File: config.mk
export PLATFORM = ihp-sg13g2
export DESIGN_NAME = conv3x3_stream_engine_flat
export DESIGN_NICKNAME = d
export VERILOG_FILES = /design/src/rtl/conv3x3_stream_engine_if.sv /design/src/rtl/conv3x3_stream_engine.sv /design/src/flat_wrapper.sv
export SDC_FILE = /design/constraint.sdc
export NUM_CORES = 1
export LEC_CHECK = 0
export BUFFER_PORTS_ARGS = -buffer_cell sg13g2_buf_4
export CORE_MARGIN = 22
export CORE_UTILIZATION = 59
export CTS_CLUSTER_DIAMETER = 30
export DETAILED_ROUTE_END_ITERATION = 12
export PLACE_DENSITY = 0.75
export REMOVE_ABC_BUFFERS = 1
export SYNTH_ARGS = -nofsm -noshare
export SYNTH_HDL_FRONTEND = slang
export SYNTH_SLANG_ARGS = --single-unit
File: constraint.sdc
create_clock -name clk -period 14.9 [get_ports clk]
set_input_delay 0.745 -clock clk [delete_from_list [all_inputs] [get_ports clk]]
set_output_delay 0.745 -clock clk [all_outputs]
set_load 0.005 [all_outputs]
File: src/rtl/conv3x3_stream_engine_if.sv
// Handshake bundle for the 3x3 convolution engine: window input, result output and beat counter.
// Coefficient write and shift ports exist only when CONV_PROG_KERNEL_EN is defined.
interface conv3x3_stream_engine_if #(
    parameter int PIX_W  = 8,
    parameter int OUT_W  = 16,
    parameter int CNT_W  = 32
`ifdef CONV_PROG_KERNEL_EN
    ,
    parameter int COEF_W = 8
`endif
);
    logic [2:0]              cfg_mode;
    logic [9*PIX_W-1:0]      in_pixels;
    logic                    in_valid;
    logic                    in_ready;
    logic signed [OUT_W-1:0] out_data;
    logic                    out_sat;
    logic                    out_valid;
    logic                    out_ready;
    logic [CNT_W-1:0]        beat_cnt;
`ifdef CONV_PROG_KERNEL_EN
    logic                     coef_wr_en;
    logic [3:0]               coef_wr_addr;
    logic signed [COEF_W-1:0] coef_wr_data;
    logic [3:0]               norm_shift;

    modport master (
        output cfg_mode, in_pixels, in_valid, out_ready,
               coef_wr_en, coef_wr_addr, coef_wr_data, norm_shift,
        input  in_ready, out_data, out_sat, out_valid, beat_cnt
    );
    modport slave (
        input  cfg_mode, in_pixels, in_valid, out_ready,
               coef_wr_en, coef_wr_addr, coef_wr_data, norm_shift,
        output in_ready, out_data, out_sat, out_valid, beat_cnt
    );
`else
    modport master (
        output cfg_mode, in_pixels, in_valid, out_ready,
        input  in_ready, out_data, out_sat, out_valid, beat_cnt
    );
    modport slave (
        input  cfg_mode, in_pixels, in_valid, out_ready,
        output in_ready, out_data, out_sat, out_valid, beat_cnt
    );
`endif
endinterface

File: src/rtl/conv3x3_stream_engine.sv
// Three-stage (multiply / adder tree / normalise+saturate) 3x3 convolution engine, one window per cycle.
// Optional programmable kernel (mode 4) is enabled by defining CONV_PROG_KERNEL_EN.
module conv3x3_stream_engine #(
    parameter int PIX_W  = 8,
    parameter int COEF_W = 8,
    parameter int OUT_W  = 16,
    parameter int CNT_W  = 32
) (
    input logic                     clk,
    input logic                     rst,
    conv3x3_stream_engine_if.slave  bus
);
    localparam int ACC_W = PIX_W + COEF_W + 5;
    localparam int EXT_W = ((ACC_W > OUT_W) ? ACC_W : OUT_W) + 1;

    typedef logic signed [COEF_W-1:0] coef_t;
    typedef logic signed [ACC_W-1:0]  acc_t;

    localparam coef_t C_ZERO  = {COEF_W{1'b0}};
    localparam coef_t C_ONE   = {{(COEF_W-1){1'b0}}, 1'b1};
    localparam coef_t C_TWO   = COEF_W'(2'd2);
    localparam coef_t C_FOUR  = COEF_W'(3'd4);
    localparam coef_t C_EIGHT = COEF_W'(4'd8);
    localparam coef_t C_NEG1  = {COEF_W{1'b1}};
    localparam acc_t  L_NINE  = ACC_W'(4'd9);
    localparam logic signed [EXT_W-1:0] L_MAX = {{(EXT_W-OUT_W+1){1'b0}}, {(OUT_W-1){1'b1}}};
    localparam logic signed [EXT_W-1:0] L_MIN = {{(EXT_W-OUT_W+1){1'b1}}, {(OUT_W-1){1'b0}}};

    // Fixed kernels; unused modes fall through to centre-pixel passthrough (coefficient 1 at k=4).
    function automatic coef_t fixed_coef(input logic [2:0] mode, input logic [3:0] k);
        logic is_centre;
        logic is_edge;
        is_centre = (k == 4'd4);
        is_edge   = (k == 4'd1) || (k == 4'd3) || (k == 4'd5) || (k == 4'd7);
        case (mode)
            3'd0:    return is_centre ? C_FOUR : (is_edge ? C_NEG1 : C_ZERO);
            3'd1:    return is_centre ? C_EIGHT : C_NEG1;
            3'd2:    return is_centre ? C_FOUR : (is_edge ? C_TWO : C_ONE);
            3'd3:    return C_ONE;
            default: return is_centre ? C_ONE : C_ZERO;
        endcase
    endfunction

    logic                    w_adv;
    logic                    w_accept;
    coef_t                   w_coef [9];
    acc_t                    w_prod [9];
    acc_t                    w_sum;
    acc_t                    w_norm;
    logic signed [EXT_W-1:0] w_norm_ext;
    logic signed [OUT_W-1:0] w_clip;
    logic                    w_clip_sat;

    logic                    r_s1_valid;
    acc_t                    r_s1_prod [9];
    logic [2:0]              r_s1_mode;
    logic                    r_s2_valid;
    acc_t                    r_s2_acc;
    logic [2:0]              r_s2_mode;
    logic                    r_out_valid;
    logic signed [OUT_W-1:0] r_out_data;
    logic                    r_out_sat;
    logic [CNT_W-1:0]        r_beat_cnt;
`ifdef CONV_PROG_KERNEL_EN
    coef_t                   r_coef [9];
    logic [3:0]              r_s1_shift;
    logic [3:0]              r_s2_shift;
`endif

    assign w_adv    = !r_out_valid || bus.out_ready;
    assign w_accept = bus.in_valid && w_adv;

    assign bus.in_ready  = w_adv;
    assign bus.out_valid = r_out_valid;
    assign bus.out_data  = r_out_data;
    assign bus.out_sat   = r_out_sat;
    assign bus.beat_cnt  = r_beat_cnt;

    // S1 products: pixel zero-extended, coefficient sign-extended, both to ACC_W before multiplying.
    always_comb begin
        for (int k = 0; k < 9; k++) begin
`ifdef CONV_PROG_KERNEL_EN
            if (bus.cfg_mode == 3'd4) begin
                w_coef[k] = r_coef[k];
            end else begin
                w_coef[k] = fixed_coef(bus.cfg_mode, 4'(k));
            end
`else
            w_coef[k] = fixed_coef(bus.cfg_mode, 4'(k));
`endif
            w_prod[k] = acc_t'(bus.in_pixels[k*PIX_W +: PIX_W]) * acc_t'(w_coef[k]);
        end
    end

    // S2 adder tree over the nine registered products.
    always_comb begin
        w_sum = {ACC_W{1'b0}};
        for (int k = 0; k < 9; k++) begin
            w_sum = w_sum + r_s1_prod[k];
        end
    end

    // S3 normalise per mode, then clip to the signed OUT_W range.
    always_comb begin
        w_norm = r_s2_acc;
        case (r_s2_mode)
            3'd2:    w_norm = r_s2_acc >>> 3'd4;
            3'd3:    w_norm = r_s2_acc / L_NINE;
`ifdef CONV_PROG_KERNEL_EN
            3'd4:    w_norm = r_s2_acc >>> r_s2_shift;
`endif
            default: w_norm = r_s2_acc;
        endcase
        w_norm_ext = EXT_W'(w_norm);
        if (w_norm_ext > L_MAX) begin
            w_clip     = {1'b0, {(OUT_W-1){1'b1}}};
            w_clip_sat = 1'b1;
        end else if (w_norm_ext < L_MIN) begin
            w_clip     = {1'b1, {(OUT_W-1){1'b0}}};
            w_clip_sat = 1'b1;
        end else begin
            w_clip     = w_norm_ext[OUT_W-1:0];
            w_clip_sat = 1'b0;
        end
    end

    // Pipeline registers; every stage shifts together on w_adv so results hold under backpressure.
    always_ff @(posedge clk) begin
        if (rst) begin
            r_s1_valid  <= 1'b0;
            r_s1_mode   <= 3'd0;
            r_s2_valid  <= 1'b0;
            r_s2_acc    <= {ACC_W{1'b0}};
            r_s2_mode   <= 3'd0;
            r_out_valid <= 1'b0;
            r_out_data  <= {OUT_W{1'b0}};
            r_out_sat   <= 1'b0;
            for (int k = 0; k < 9; k++) begin
                r_s1_prod[k] <= {ACC_W{1'b0}};
            end
        end else if (w_adv) begin
            r_s1_valid  <= bus.in_valid;
            r_s1_prod   <= w_prod;
            r_s1_mode   <= bus.cfg_mode;
            r_s2_valid  <= r_s1_valid;
            r_s2_acc    <= w_sum;
            r_s2_mode   <= r_s1_mode;
            r_out_valid <= r_s2_valid;
            if (r_s2_valid) begin
                r_out_data <= w_clip;
                r_out_sat  <= w_clip_sat;
            end
        end
    end

    // Accepted-beat counter, wraps naturally at 2^CNT_W.
    always_ff @(posedge clk) begin
        if (rst) begin
            r_beat_cnt <= {CNT_W{1'b0}};
        end else if (w_accept) begin
            r_beat_cnt <= r_beat_cnt + {{(CNT_W-1){1'b0}}, 1'b1};
        end
    end

`ifdef CONV_PROG_KERNEL_EN
    // Coefficient bank and per-beat shift; a write is visible to the next beat entering S1.
    always_ff @(posedge clk) begin
        if (rst) begin
            r_s1_shift <= 4'd0;
            r_s2_shift <= 4'd0;
            for (int k = 0; k < 9; k++) begin
                r_coef[k] <= C_ZERO;
            end
        end else begin
            if (bus.coef_wr_en && (bus.coef_wr_addr < 4'd9)) begin
                r_coef[bus.coef_wr_addr] <= bus.coef_wr_data;
            end
            if (w_adv) begin
                r_s1_shift <= bus.norm_shift;
                r_s2_shift <= r_s1_shift;
            end
        end
    end
`endif

endmodule

File: src/flat_wrapper.sv
// flat-port wrapper written by rule: the top's interface ports become plain ports
module conv3x3_stream_engine_flat 
#(
    parameter int PIX_W  = 8,
    parameter int COEF_W = 8,
    parameter int OUT_W  = 16,
    parameter int CNT_W  = 32
)
  (clk, rst, bus_cfg_mode, bus_in_pixels, bus_in_valid, bus_out_ready, bus_in_ready, bus_out_data, bus_out_sat, bus_out_valid, bus_beat_cnt);
  conv3x3_stream_engine_if #(.PIX_W(PIX_W), .OUT_W(OUT_W), .CNT_W(CNT_W)) bus_i ();
  input logic clk;
  input logic rst;
  input wire logic [$bits(bus_i.cfg_mode)-1:0] bus_cfg_mode;
  input wire logic [$bits(bus_i.in_pixels)-1:0] bus_in_pixels;
  input wire logic [$bits(bus_i.in_valid)-1:0] bus_in_valid;
  input wire logic [$bits(bus_i.out_ready)-1:0] bus_out_ready;
  output wire logic [$bits(bus_i.in_ready)-1:0] bus_in_ready;
  output wire logic [$bits(bus_i.out_data)-1:0] bus_out_data;
  output wire logic [$bits(bus_i.out_sat)-1:0] bus_out_sat;
  output wire logic [$bits(bus_i.out_valid)-1:0] bus_out_valid;
  output wire logic [$bits(bus_i.beat_cnt)-1:0] bus_beat_cnt;
  assign bus_i.cfg_mode = bus_cfg_mode;
  assign bus_i.in_pixels = bus_in_pixels;
  assign bus_i.in_valid = bus_in_valid;
  assign bus_i.out_ready = bus_out_ready;
  assign bus_in_ready = bus_i.in_ready;
  assign bus_out_data = bus_i.out_data;
  assign bus_out_sat = bus_i.out_sat;
  assign bus_out_valid = bus_i.out_valid;
  assign bus_beat_cnt = bus_i.beat_cnt;
  conv3x3_stream_engine #(.PIX_W(PIX_W), .COEF_W(COEF_W), .OUT_W(OUT_W), .CNT_W(CNT_W)) u_core (.clk(clk), .rst(rst), .bus(bus_i));
endmodule
Yosys cells after proc, flatten, opt, wreduce, memory -nomap -nowiden
Cells that the tools add are included. W data, S select, Z words.

Output and inout bits: 51. Register bits after elaboration: 268. Word-level logic and storage cells: 60. Input port bits: 79.

Div/mod/pow operators: 1. Order comparisons: 2. Mux-type cells: 8. Multiply operators: 9. Add/subtract/negate cells: 9. Reductions and logical operators: 8. Equality and inequality tests: 5.

Operators by type and width (count): $add A21 B21 Y21 (8); $mul A9 B8 Y17 (8); $pmux W21 S2 (1); $add A32 B1 Y32 const B (1); $mux W16 (2); $pmux W8 S3 (1); $div A21 B5 Y21 const B (1); $gt A21 B16 Y1 const B (1); $lt A21 B16 Y1 const B (1); $pmux W8 S2 (1); $eq A3 B2 Y1 const B (4); $mul A8 B4 Y12 (1); $pmux W4 S2 (1); $reduce_or A2 Y1 (3); $eq A3 B1 Y1 const B (1); $logic_not A3 Y1 (1); $mux W1 (2); $reduce_and A2 Y1 (1); $logic_and A1 B1 Y1 (1); $logic_not A1 Y1 (1); $logic_or A1 B1 Y1 (1).

Longest topological paths before layout
Gate-level depths: netlist of run 1.

Depth after elaboration: 8. Gate-level depth with buffers: 58. Gate-level depth less buffers: 33.

Worst setup path after synthesis of run 1
OpenSTA, ideal clock, no wires.

Path kind: flip-flop to flip-flop. Start point: register u_core.r_s2_acc[8]. End point: register u_core.r_out_data[10] (netlist: u_core.bus.out_data[10]). Setup time: 138 ps. Clock period less this slack: 6233 ps. Stages on the path, launching flop included: 56. Required time: 14762 ps. Path buffers: 22. Path slack: 8667 ps. Arrival: 6095 ps. Cells stage by stage: dfrbpq_1 buf_16 nor4_2 nand4_1 buf_4 o21ai_1 buf_8 xnor2_1 and3_1 o21ai_1 buf_4 a21o_1 buf_4 a21o_1 buf_4 mux2_1 buf_4 inv_1 [... 20 more ...] a21o_2 buf_8 mux2_1 a221oi_1 buf_4 or4_2 o21ai_1 or4_1 buf_4 nor4_2 buf_8 a21oi_2 nor3_2 a21oi_2 buf_8 buf_16 a21o_1 a221oi_1.

Longest elaborated chain between the ends: 5. Elaborated cells on any way between the ends: 6. Classes of those cells: div: 1; order compare: 2; mux: 3.

Ends and longest elaborated chain: start, declared (line conv3x3_stream_engine.sv:58) `acc_t r_s2_acc;`; start signal, assigned (line conv3x3_stream_engine.sv:133) `r_s2_acc <= {ACC_W{1'b0}};`; start signal, assigned (line conv3x3_stream_engine.sv:146) `r_s2_acc <= w_sum;`; $div A21 B5 Y21 (line conv3x3_stream_engine.sv:108) `3'd3: w_norm = r_s2_acc / L_NINE;`; $pmux W21 S2 * (line conv3x3_stream_engine.sv:106) `case (r_s2_mode)`; $lt A21 B16 Y1 (line conv3x3_stream_engine.sv:118) `end else if (w_norm_ext < L_MIN) begin`; $mux W16 (line conv3x3_stream_engine.sv:118); $mux W16 * (line conv3x3_stream_engine.sv:115) `if (w_norm_ext > L_MAX) begin`; end signal, assigned (line conv3x3_stream_engine.sv:136) `r_out_data <= {OUT_W{1'b0}};`; end signal, assigned (line conv3x3_stream_engine.sv:150) `r_out_data <= w_clip;`; end, declared (line conv3x3_stream_engine.sv:61) `logic signed [OUT_W-1:0] r_out_data;`.

Mark *: on every way between the ends. The rest lies on a longest branch, timed or not. A chain may end at the register's enable or synchronous reset.

Worst setup path in the final report of run 1
Start point: register u_core.r_s2_acc[8]. End point: register u_core.r_out_sat (netlist: u_core.bus.out_sat).

Longest elaborated chain between the ends: 5. Elaborated cells on any way between the ends: 6. Classes of those cells: div: 1; order compare: 2; mux: 3.

Ends and longest elaborated chain: $div A21 B5 Y21 (line conv3x3_stream_engine.sv:108); $pmux W21 S2 * (line conv3x3_stream_engine.sv:106); $lt A21 B16 Y1 (line conv3x3_stream_engine.sv:118); $mux W1 (line conv3x3_stream_engine.sv:118); $mux W1 * (line conv3x3_stream_engine.sv:115); end signal, assigned (line conv3x3_stream_engine.sv:151) `r_out_sat <= w_clip_sat;`; end, declared (line conv3x3_stream_engine.sv:62) `logic r_out_sat;`.

Marks and branches as above.

==> impl_metrics.ini, run 1 <==
[clocking]
root_buffer = buf_8
cts_tree = done
cts_resized = 0
cts.sinks = 166
cts_setup_buffers = 0
cts.path.max_buffers = 3
clock_latency_ns = 0.37
ctsHoldBuffers = 0
htreeDepth = 5
cts_made_buffers = 49
clkSlewWorstSetupHoldPaths_ns = 0.03

[finish]
final_cell_mix = 452 x nor2_1, 418 x nand2_1, 395 x xnor2_1
final_nets = 4058
drive_above_1_share_pct = 5.12
n_fill_cell = 4050
multi_input_area_sq_um = 31100
seqCellArea_sq_um = 8130
diodes = 0
final_common_cell = nor2_1
areaGrowthSynthToFinish_pct = 5.79

[global_routing]
grt_max_degree = 17
grt_pass1_wl_microns = 152000
grt_pass1_vias = 24500
antenna_found_initial = 0
overflow = 0
grt_use_total_pct = 12.1

[routing]
wl_per_cell_microns = 23.9
vias_per_cell = 6.52
num_vias = 26000
ant_nets = 0
drt_iter0_markers = 1806
drc = 0
wl_microns = 95100
dr.pass1.iters = 5

[critical_path]
crit_type = register to register
slowest_delay_ns = 0.51
critical_path_peak_fanout = 8
cp-start-kind = register
startpoint = u_core.r_s2_acc[8]
crit_path_top_delay_cell = a221oi_1
critical_path_required_ns = 15.13
critPathCaptureType = register
worst_path_most_repeated_cell = a221oi_1
crit_arrival_ns = 8.79
r2r_start = u_core.r_s2_acc[8]

[sta]
period_minus_slack_ns = 8.56
fmax_mhz = 117
maxSlewHeadroom_pct = 76.3
hold_violations = 0
setup_violations = 0
tns_ns = 0
tightest_slew_ns = 0.595
clock_skew_ns = 0.0102
drv_fanout = 1
rsz0062_at_grt = no
slew_viol_final = 0
fin_crit_sh_pct = 57.5

[run_status]
status = finished with violations
failed_checks = max-fanout violations

[die]
die_area_sq_um = 100000
core_area_sq_um = 73000
top_level_ports = 130
num_tap_cells = 0
start_util_pct = 60.1
dieWidth_microns = 317
std_cell_rows = 71
chipHeight_microns = 317

[synth]
yosysTopAreaCell = dfrbpq_1
ys_ff_latch = 166
synth_top_area_share_pct = 18.5
syn_inst = 3822
syn-cell-area_sq_um = 43900
yosysUniqueCellTypes = 41
synth_area_leaders = dfrbpq_1 19%, xnor2_1 13%, nor2_1 7.5%, a21oi_1 7.3%, o21ai_1 7.2%
ys.flop_type = dfrbpq_1
yosysWarnings = 1
syn_avg_cell_area_sq_um = 11.5
ys_seq_area_share_pct = 18.5

[min_path]
hp-class = register to register
min_from = u_core.r_s1_valid

[placement]
hpwl_microns = 78200
port_buffers = 129
place_congestion = 0.572

[flow_run]
maxCapViolations = 0
[layout make-up]
class | count | share of cell area, %
clock buffers | 49 | 3.24
clock inverters | 6 | 0.0704
inverters | 116 | 1.36
multi-input cells | 3081 | 66.9
flip-flops and latches | 166 | 17.5
tie cells | 166 | 2.60
repair buffers | 399 | 8.26
[synthesized netlist by cell type (all sizes together) (65+ instances only)]
master / count
nor2: 453
a221oi: 81
a22oi: 85
a21oi: 359
a21o: 104
and2: 76
o21ai: 349
nand2: 424
nor2b: 65
nor3: 146
nand2b: 80
buf: 458
inv: 116
xnor2: 395
nand3: 121
dfrbpq: 166
xor2: 123
[final timing paths]
path	end	slack [ns]	cells past startpoint
min	u_core.r_s2_valid	0.30	2
max	u_core.bus.out_sat	6.34	34
max reg2reg	u_core.bus.out_sat	6.34	34
min reg2reg	u_core.r_s2_valid	0.30	2
[per-stage QoR]
stage                     worst slack (ns)  hold slack [ns]  cell area [sq um]  utilization, %  std cells
final                                 6.34            0.296              46400            63.5       3983
after global routing                  5.70            0.305              46400            63.5       3983
after CTS                             6.56            0.288              46400            63.5       3983
after detailed placement              6.59            0.288              44900            61.4       3928
after global placement                7.06            0.284              44900            61.4       3928
after floorplan                       7.27            0.266              41000               -       3529
[per-layer routing]
metal / vias up / routed length [microns] / part of all wire (%) / GRT usage (%)
Metal5: - / 46 / 0.048 / 0
Metal3: 1203 / 39300 / 41 / 17.8
Metal4: 9 / 6440 / 6.8 / 0.622
Metal1: 13000 / - / - / -
Metal2: 11700 / 49300 / 52 / 31.4
[worst max-delay path, delay by kind of cell, from the launching register on]
family	cells	cell delay [ns]
xor gates and xnor gates	1	0.18
DFF	1	0.25
buffers and inverters	2	0.51
and+or+nand+nor	15	3.56
AOI/OAI and AO/OA	14	3.54
muxes	2	0.39
[sequential cells by signal, indices dropped and copies added, names as in the netlist]
name,flops
u_core.r_s2_acc,21
u_core.r_s2_mode,3
u_core.bus.out_valid,1
u_core.bus.beat_cnt,32
u_core.r_s1_prod,87
u_core.r_s1_valid,1
u_core.r_s1_mode,3
u_core.bus.out_data,16
u_core.r_s2_valid,1
u_core.bus.out_sat,1
[logic make-up (layout without fill, tap and decap cells)]
group	count (synthesis)	after routing	share of synthesized area (%)
other	1	166	0.0165
buffers and inverters	574	570	10.6
and+or+nand+nor	1549	1549	29.6
AOI/OAI and AO/OA	978	978	22.5
xor gates and xnor gates	518	518	17.1
muxes	36	36	1.53
DFF	166	166	18.5
Power of run 1 is not shown: default switching activity piles up to over one toggle a cycle in this logic, so the estimate is an artifact.
==> run 2, diff against run 1 <==
--- a/config.mk
+++ b/config.mk
@@ -5,6 +5,7 @@
 export SDC_FILE = /design/constraint.sdc
 export NUM_CORES = 1
 export LEC_CHECK = 0
+export ABC_AREA = 1
 export BUFFER_PORTS_ARGS = -buffer_cell sg13g2_buf_4
 export CORE_MARGIN = 22
 export CORE_UTILIZATION = 59
==> constraint.sdc (replaced) <==
create_clock -name clk -period 8.2 [get_ports clk]
set_input_delay 0.41 -clock clk [delete_from_list [all_inputs] [get_ports clk]]
set_output_delay 0.41 -clock clk [all_outputs]
set_load 0.005 [all_outputs]
==> run 2 against run 1 <==
Via count shrank 20%. Maximum frequency rose by 0.60%. The flow finishes with violations (max-fanout violations, negative setup slack). Non-clock buffer count shrank 83. Worst setup slack got worse by 6.6 ns. Count of clock-buffer cells in the layout unchanged. Sequential share of layout area up 2.1 points. First-iteration DRC count down 35%. Critical endpoint is now u_core.bus.out_data[13]. Final cell count down 10%.
==> impl_metrics.ini, run 2 <==
[run_status]
status = finished with violations
failed_checks = max-fanout violations, negative setup slack

[placement]
pre_cts_ws_ns = -0.384
hpwl_microns = 62500
place_congestion = 0.517
place_area_sq_um = 39500
dp_cells = 3477
port_buffers = 129

[clocking]
cts_tree = done
htreeDepth = 5
clkSlewWorstSetupHoldPaths_ns = 0.03
cts.path.max_buffers = 3
clock_latency_ns = 0.38
cts.sinks = 166
ctsHoldBuffers = 0
root_buffer = buf_8
cts_made_buffers = 49

[critical_path]
cp-start-kind = register
worst_path_most_repeated_cell = nand2_2
crit_arrival_ns = 8.76
critical_path_peak_fanout = 6
rrSetupSlack_ns = -0.31
crit_path_top_delay_cell = dfrbpq_2
critical_path_required_ns = 8.45
slowest_delay_ns = 0.20
critPathCaptureType = register
crit_type = register to register

[finish]
seqCellArea_sq_um = 8140
final_common_cell = a21oi_1
multi_input_area_sq_um = 25300
fin_cells = 3581
final_nets = 3656
regMostFlops = u_core.r_s1_prod
drive_above_1_share_pct = 8.10
n_fill_cell = 3283
diodes = 0
areaGrowthSynthToFinish_pct = 13.1
final_cell_mix = 377 x a21oi_1, 366 x inv_1, 365 x nand2_1
largest_reg_flops = 87
stdcell_area_sq_um = 41500

[global_routing]
grt_max_degree = 17
grt_pass1_vias = 20100
grt_pass1_wl_microns = 119000
overflow = 0
antenna_found_initial = 0
grt_use_total_pct = 11.2

[sta]
hold_violations = 0
layout_setup_ws_ns = -0.312
slew_viol_final = 0
period_minus_slack_ns = 8.51
tightest_slew_ns = 0.839
drv_fanout = 1
setup_violations = 16
clock_skew_ns = 0.0118
rsz0062_at_grt = yes
fin_crit_sh_pct = 104
fmax_mhz = 117
maxSlewHeadroom_pct = 66.5
fin_hold_ws_ns = 0.185

[synth]
synth_top_area_share_pct = 22.2
syn_inst = 3204
yosysTopAreaCell = dfrbpq_1
synth_common_cells = 385 x a21oi_1, 372 x nand2_1, 361 x inv_1, 359 x nor2_1, 343 x xnor2_1
syn_avg_cell_area_sq_um = 11.4
yosysUniqueCellTypes = 35
ys_ff_latch = 166
syn-cell-area_sq_um = 36700
yosysWarnings = 1
synth_area_leaders = dfrbpq_1 22%, xnor2_1 14%, a21oi_1 9.5%, xor2_1 9.3%, nand2_1 7.4%
ys_seq_area_share_pct = 22.2
ys.flop_type = dfrbpq_1
synth_most_common_cell = a21oi_1

[routing]
wl_per_cell_microns = 21.0
drt_iter0_markers = 1171
dr.pass1.iters = 5
dr_wl_metal3_microns = 31300
num_vias = 20800
wl_microns = 75300
drc = 0
vias_per_cell = 5.80
ant_nets = 0
wl_metal2_microns = 40000
metal4_length_microns = 4000

[die]
start_util_pct = 59.9
top_level_ports = 130
std_cell_rows = 65
die_area_sq_um = 86000
core_area_sq_um = 61200
chipHeight_microns = 293
num_tap_cells = 0
dieWidth_microns = 293

[flow_run]
maxCapViolations = 0

[min_path]
hp-class = input pin to register
## run 2: cell types whose count changed after synthesis, moves of 33 or more
cell	change
nand2_2	+51
buf_1	-225
o21ai_1	-124
buf_4	-33
a22oi_1	-46
nor2_1	-93
xor2_1	+112
nor3_1	-94
nand2_1	-46
a21o_1	-63
inv_1	+245
a221oi_1	-48
xnor2_1	-52
mux2_1	-35
## run 2: layer usage
metal | GRT usage, % | part of all wire [%] | up-vias
Metal1 | - | - | 10900
Metal2 | 28.8 | 53 | 9189
Metal3 | 17.1 | 42 | 643
Metal4 | 0.257 | 5.3 | 2
Metal5 | 0 | 0.0080 | -
## run 2: cell families after synthesis
logic type / share of synthesized area (%)
AO/OA/AOI/OAI: 19.0
flip-flops: 22.2
buffers and inverters: 8.99
XOR/XNOR: 22.9
AND/OR/NAND/NOR: 27.0
other: 0.0198
## run 2: layout make-up
type	count	area share, %
Multi-Input combinational cell	2514	61.0
Clock buffer	49	3.63
Timing Repair Buffer	316	7.95
Inverter	364	4.79
Clock inverter	6	0.0787
Tie cell	166	2.90
Sequential cell	166	19.6
## run 2: timing repair
action | CTS | global route
setup buffers | 8 | 41
pin swaps | 5 | 26
hold endpoints to repair | 0 | 0
endpoints found under the setup margin | 17 | 17
gates resized for setup | 0 | 28
## run 2: worst paths after layout
check | startpoint | endpoint | cells after the start
setup reg to reg | u_core.r_s2_acc[1] | u_core.bus.out_data[13] | 93
setup / recovery | u_core.r_s2_acc[1] | u_core.bus.out_data[13] | 93
hold reg to reg | u_core.bus.beat_cnt[31] | u_core.bus.beat_cnt[31] | 1
hold / removal | rst | u_core.bus.out_valid | 2
## run 2: worst max-delay path, delay by kind of cell (launching register included)
| kind | cells | cell delay [ns] |
|---|---|---|
| and+or+nand+nor | 75 | 6.41 |
| buffers and inverters | 12 | 1.07 |
| DFF | 1 | 0.20 |
| xor gates and xnor gates | 5 | 0.64 |
| AOI/OAI and AO/OA | 1 | 0.10 |
## run 2: metrics by stage
stage | utilization (%) | setup TNS, ns
after global routing | 67.8 | -16.16
after floorplan | - | 0
final | 67.8 | -4.23
after detailed placement | 64.5 | -5.84
after CTS | 67.1 | -0.991
after global placement | 64.5 | 0
Power of run 2 is left out for the same reason.
==> run 3, diff against run 2 <==
--- a/config.mk
+++ b/config.mk
@@ -11,6 +11,7 @@
 export CORE_UTILIZATION = 59
 export CTS_CLUSTER_DIAMETER = 30
 export DETAILED_ROUTE_END_ITERATION = 12
+export GPL_TIMING_DRIVEN = 0
 export PLACE_DENSITY = 0.75
 export REMOVE_ABC_BUFFERS = 1
 export SYNTH_ARGS = -nofsm -noshare
==> run 3 against run 2 <==
The run still ends with max-fanout violations, negative setup slack unresolved. Cell area rose by 2.6%. Final cell count is 3.2% higher. Sequential share of layout area shrank 0.49 points. Critical endpoint is now u_core.bus.out_data[1]. Routed wire length grew 8.0%. Global-route usage up 0.73 points. Flip-flop and latch count stayed put. Critical path depth rose by 2. Register-to-register slack worse by 0.13 ns. Non-clock buffer count is 114 higher.
==> impl_metrics.ini, run 3 (synthesis results as in run 2) <==
[run_status]
status = finished with violations
failed_checks = max-fanout violations, negative setup slack

[finish]
final_common_cell = a21oi_1
largest_reg_flops = 87
stdcell_area_sq_um = 42600
diodes = 0
final_nets = 3770
regMostFlops = u_core.r_s1_prod
n_fill_cell = 3183
drive_above_1_share_pct = 8.88
areaGrowthSynthToFinish_pct = 16.0
final_cell_mix = 372 x a21oi_1, 363 x inv_1, 351 x nor2_1

[clocking]
cts_made_buffers = 49
root_buffer = buf_8
cts.path.max_buffers = 3
cts.sinks = 166
cts_tree = done
clock_latency_ns = 0.37
clkSlewWorstSetupHoldPaths_ns = 0.03
htreeDepth = 5

[critical_path]
reg2reg_depth = 95
crit_type = register to register
critical_path_required_ns = 8.45
critical_path_peak_fanout = 8
r2r_start = u_core.r_s2_acc[0]
crit_arrival_ns = 8.89
worst_path_most_repeated_cell = nand2_2
crit_path_top_delay_cell = dfrbpq_2
slowest_delay_ns = 0.19
critPathCaptureType = register
r2r_end = u_core.bus.out_data[1]
cp-start-kind = register
rrSetupSlack_ns = -0.44
setup.worst_path.end = u_core.bus.out_data[1]
startpoint = u_core.r_s2_acc[0]

[routing]
wl_metal2_microns = 42200
dr.pass1.iters = 5
drc = 0
drt_iter0_markers = 1373
wl_per_cell_microns = 22.0
dr_wl_metal3_microns = 33000
metal4_length_microns = 6140
wl_microns = 81300
ant_nets = 0
vias_per_cell = 5.86
num_vias = 21600

[global_routing]
overflow = 0
grt_pass1_vias = 20600
grt_pass1_wl_microns = 126000
grt_max_degree = 17
grt_use_total_pct = 12.0
antenna_found_initial = 0

[sta]
setup_violations = 17
tightest_slew_ns = 0.783
drv_fanout = 1
hold_violations = 0
rsz0062_at_grt = yes
layout_setup_ws_ns = -0.440
period_minus_slack_ns = 8.64
clock_skew_ns = 0.0123
fmax_mhz = 116
maxSlewHeadroom_pct = 68.8
fin_crit_sh_pct = 105
slew_viol_final = 0

[die]
std_cell_rows = 65
chipHeight_microns = 293
start_util_pct = 59.9
num_tap_cells = 0
dieWidth_microns = 293
core_area_sq_um = 61200
top_level_ports = 130
die_area_sq_um = 86000

[placement]
hpwl_microns = 64200
place_area_sq_um = 39400
port_buffers = 129
place_congestion = 0.517

[flow_run]
maxCapViolations = 0

[min_path]
min_from = bus_in_pixels[8]
hp-class = input pin to register
[run 3: worst min path at each step]
stage | to | slack [ns] | cells past startpoint
after floorplan | u_core.r_s2_mode[2] | 0.27 | 2
after global placement | u_core.r_s2_mode[1] | 0.28 | 2
after detailed placement | u_core.r_s2_mode[1] | 0.28 | 2
after CTS | u_core.r_s1_mode[1] | 0.20 | 3
after global routing | u_core.r_s1_prod[168] | 0.20 | 3
final | u_core.r_s1_prod[147] | 0.22 | 3
[run 3: metal layers]
layer / vias to the layer above / GRT usage, % / part of all wire (%)
Metal3: 915 / 17.7 / 41
Metal1: 11200 / - / -
Metal2: 9536 / 30.8 / 52
Metal5: - / 0 / 0.032
Metal4: 4 / 0.882 / 7.6
[run 3: final cells by class]
class                   instances  area, sq um  share of cell area (%)
flip-flops and latches        166         8140                    19.1
repair buffers                430         4230                    9.95
clock inverters                 6         32.7                  0.0767
inverters                     364         2010                    4.72
clock buffers                  49         1500                    3.53
tie cells                     166         1200                    2.83
multi-input cells            2514        25400                    59.8
[run 3: what timing repair did]
action                                 4_1_cts  5_1_grt
pin swaps                                   44       82
hold buffers                                 0        0
setup endpoints to repair                   17       17
endpoints found under the hold margin        0        0
setup buffers                              132       61
gates resized for setup                     46       37
[run 3: worst max-delay path, delay by kind of cell, from the launching register on]
| kind | cells | cell delay [ns] |
|---|---|---|
| simple gates | 79 | 6.58 |
| buf+inv | 9 | 0.94 |
| flops | 1 | 0.19 |
| xor+xnor | 4 | 0.55 |
| compound gates | 3 | 0.30 |
[run 3: through the flow]
stage | hold WS [ns] | setup slack (ns) | setup TNS [ns] | cells | util (%)
floorplan | 0.269 | 0.00274 | 0 | 3210 | -
global placement | 0.281 | -1.37 | -22.35 | 3339 | 62.8
detailed placement | 0.284 | -2.11 | -33.05 | 3468 | 64.3
CTS | 0.199 | -0.117 | -1.00 | 3654 | 68.8
global route | 0.203 | -1.23 | -19.83 | 3695 | 69.5
finish | 0.224 | -0.440 | -6.72 | 3695 | 69.5
Power of run 3 is left out for the same reason.
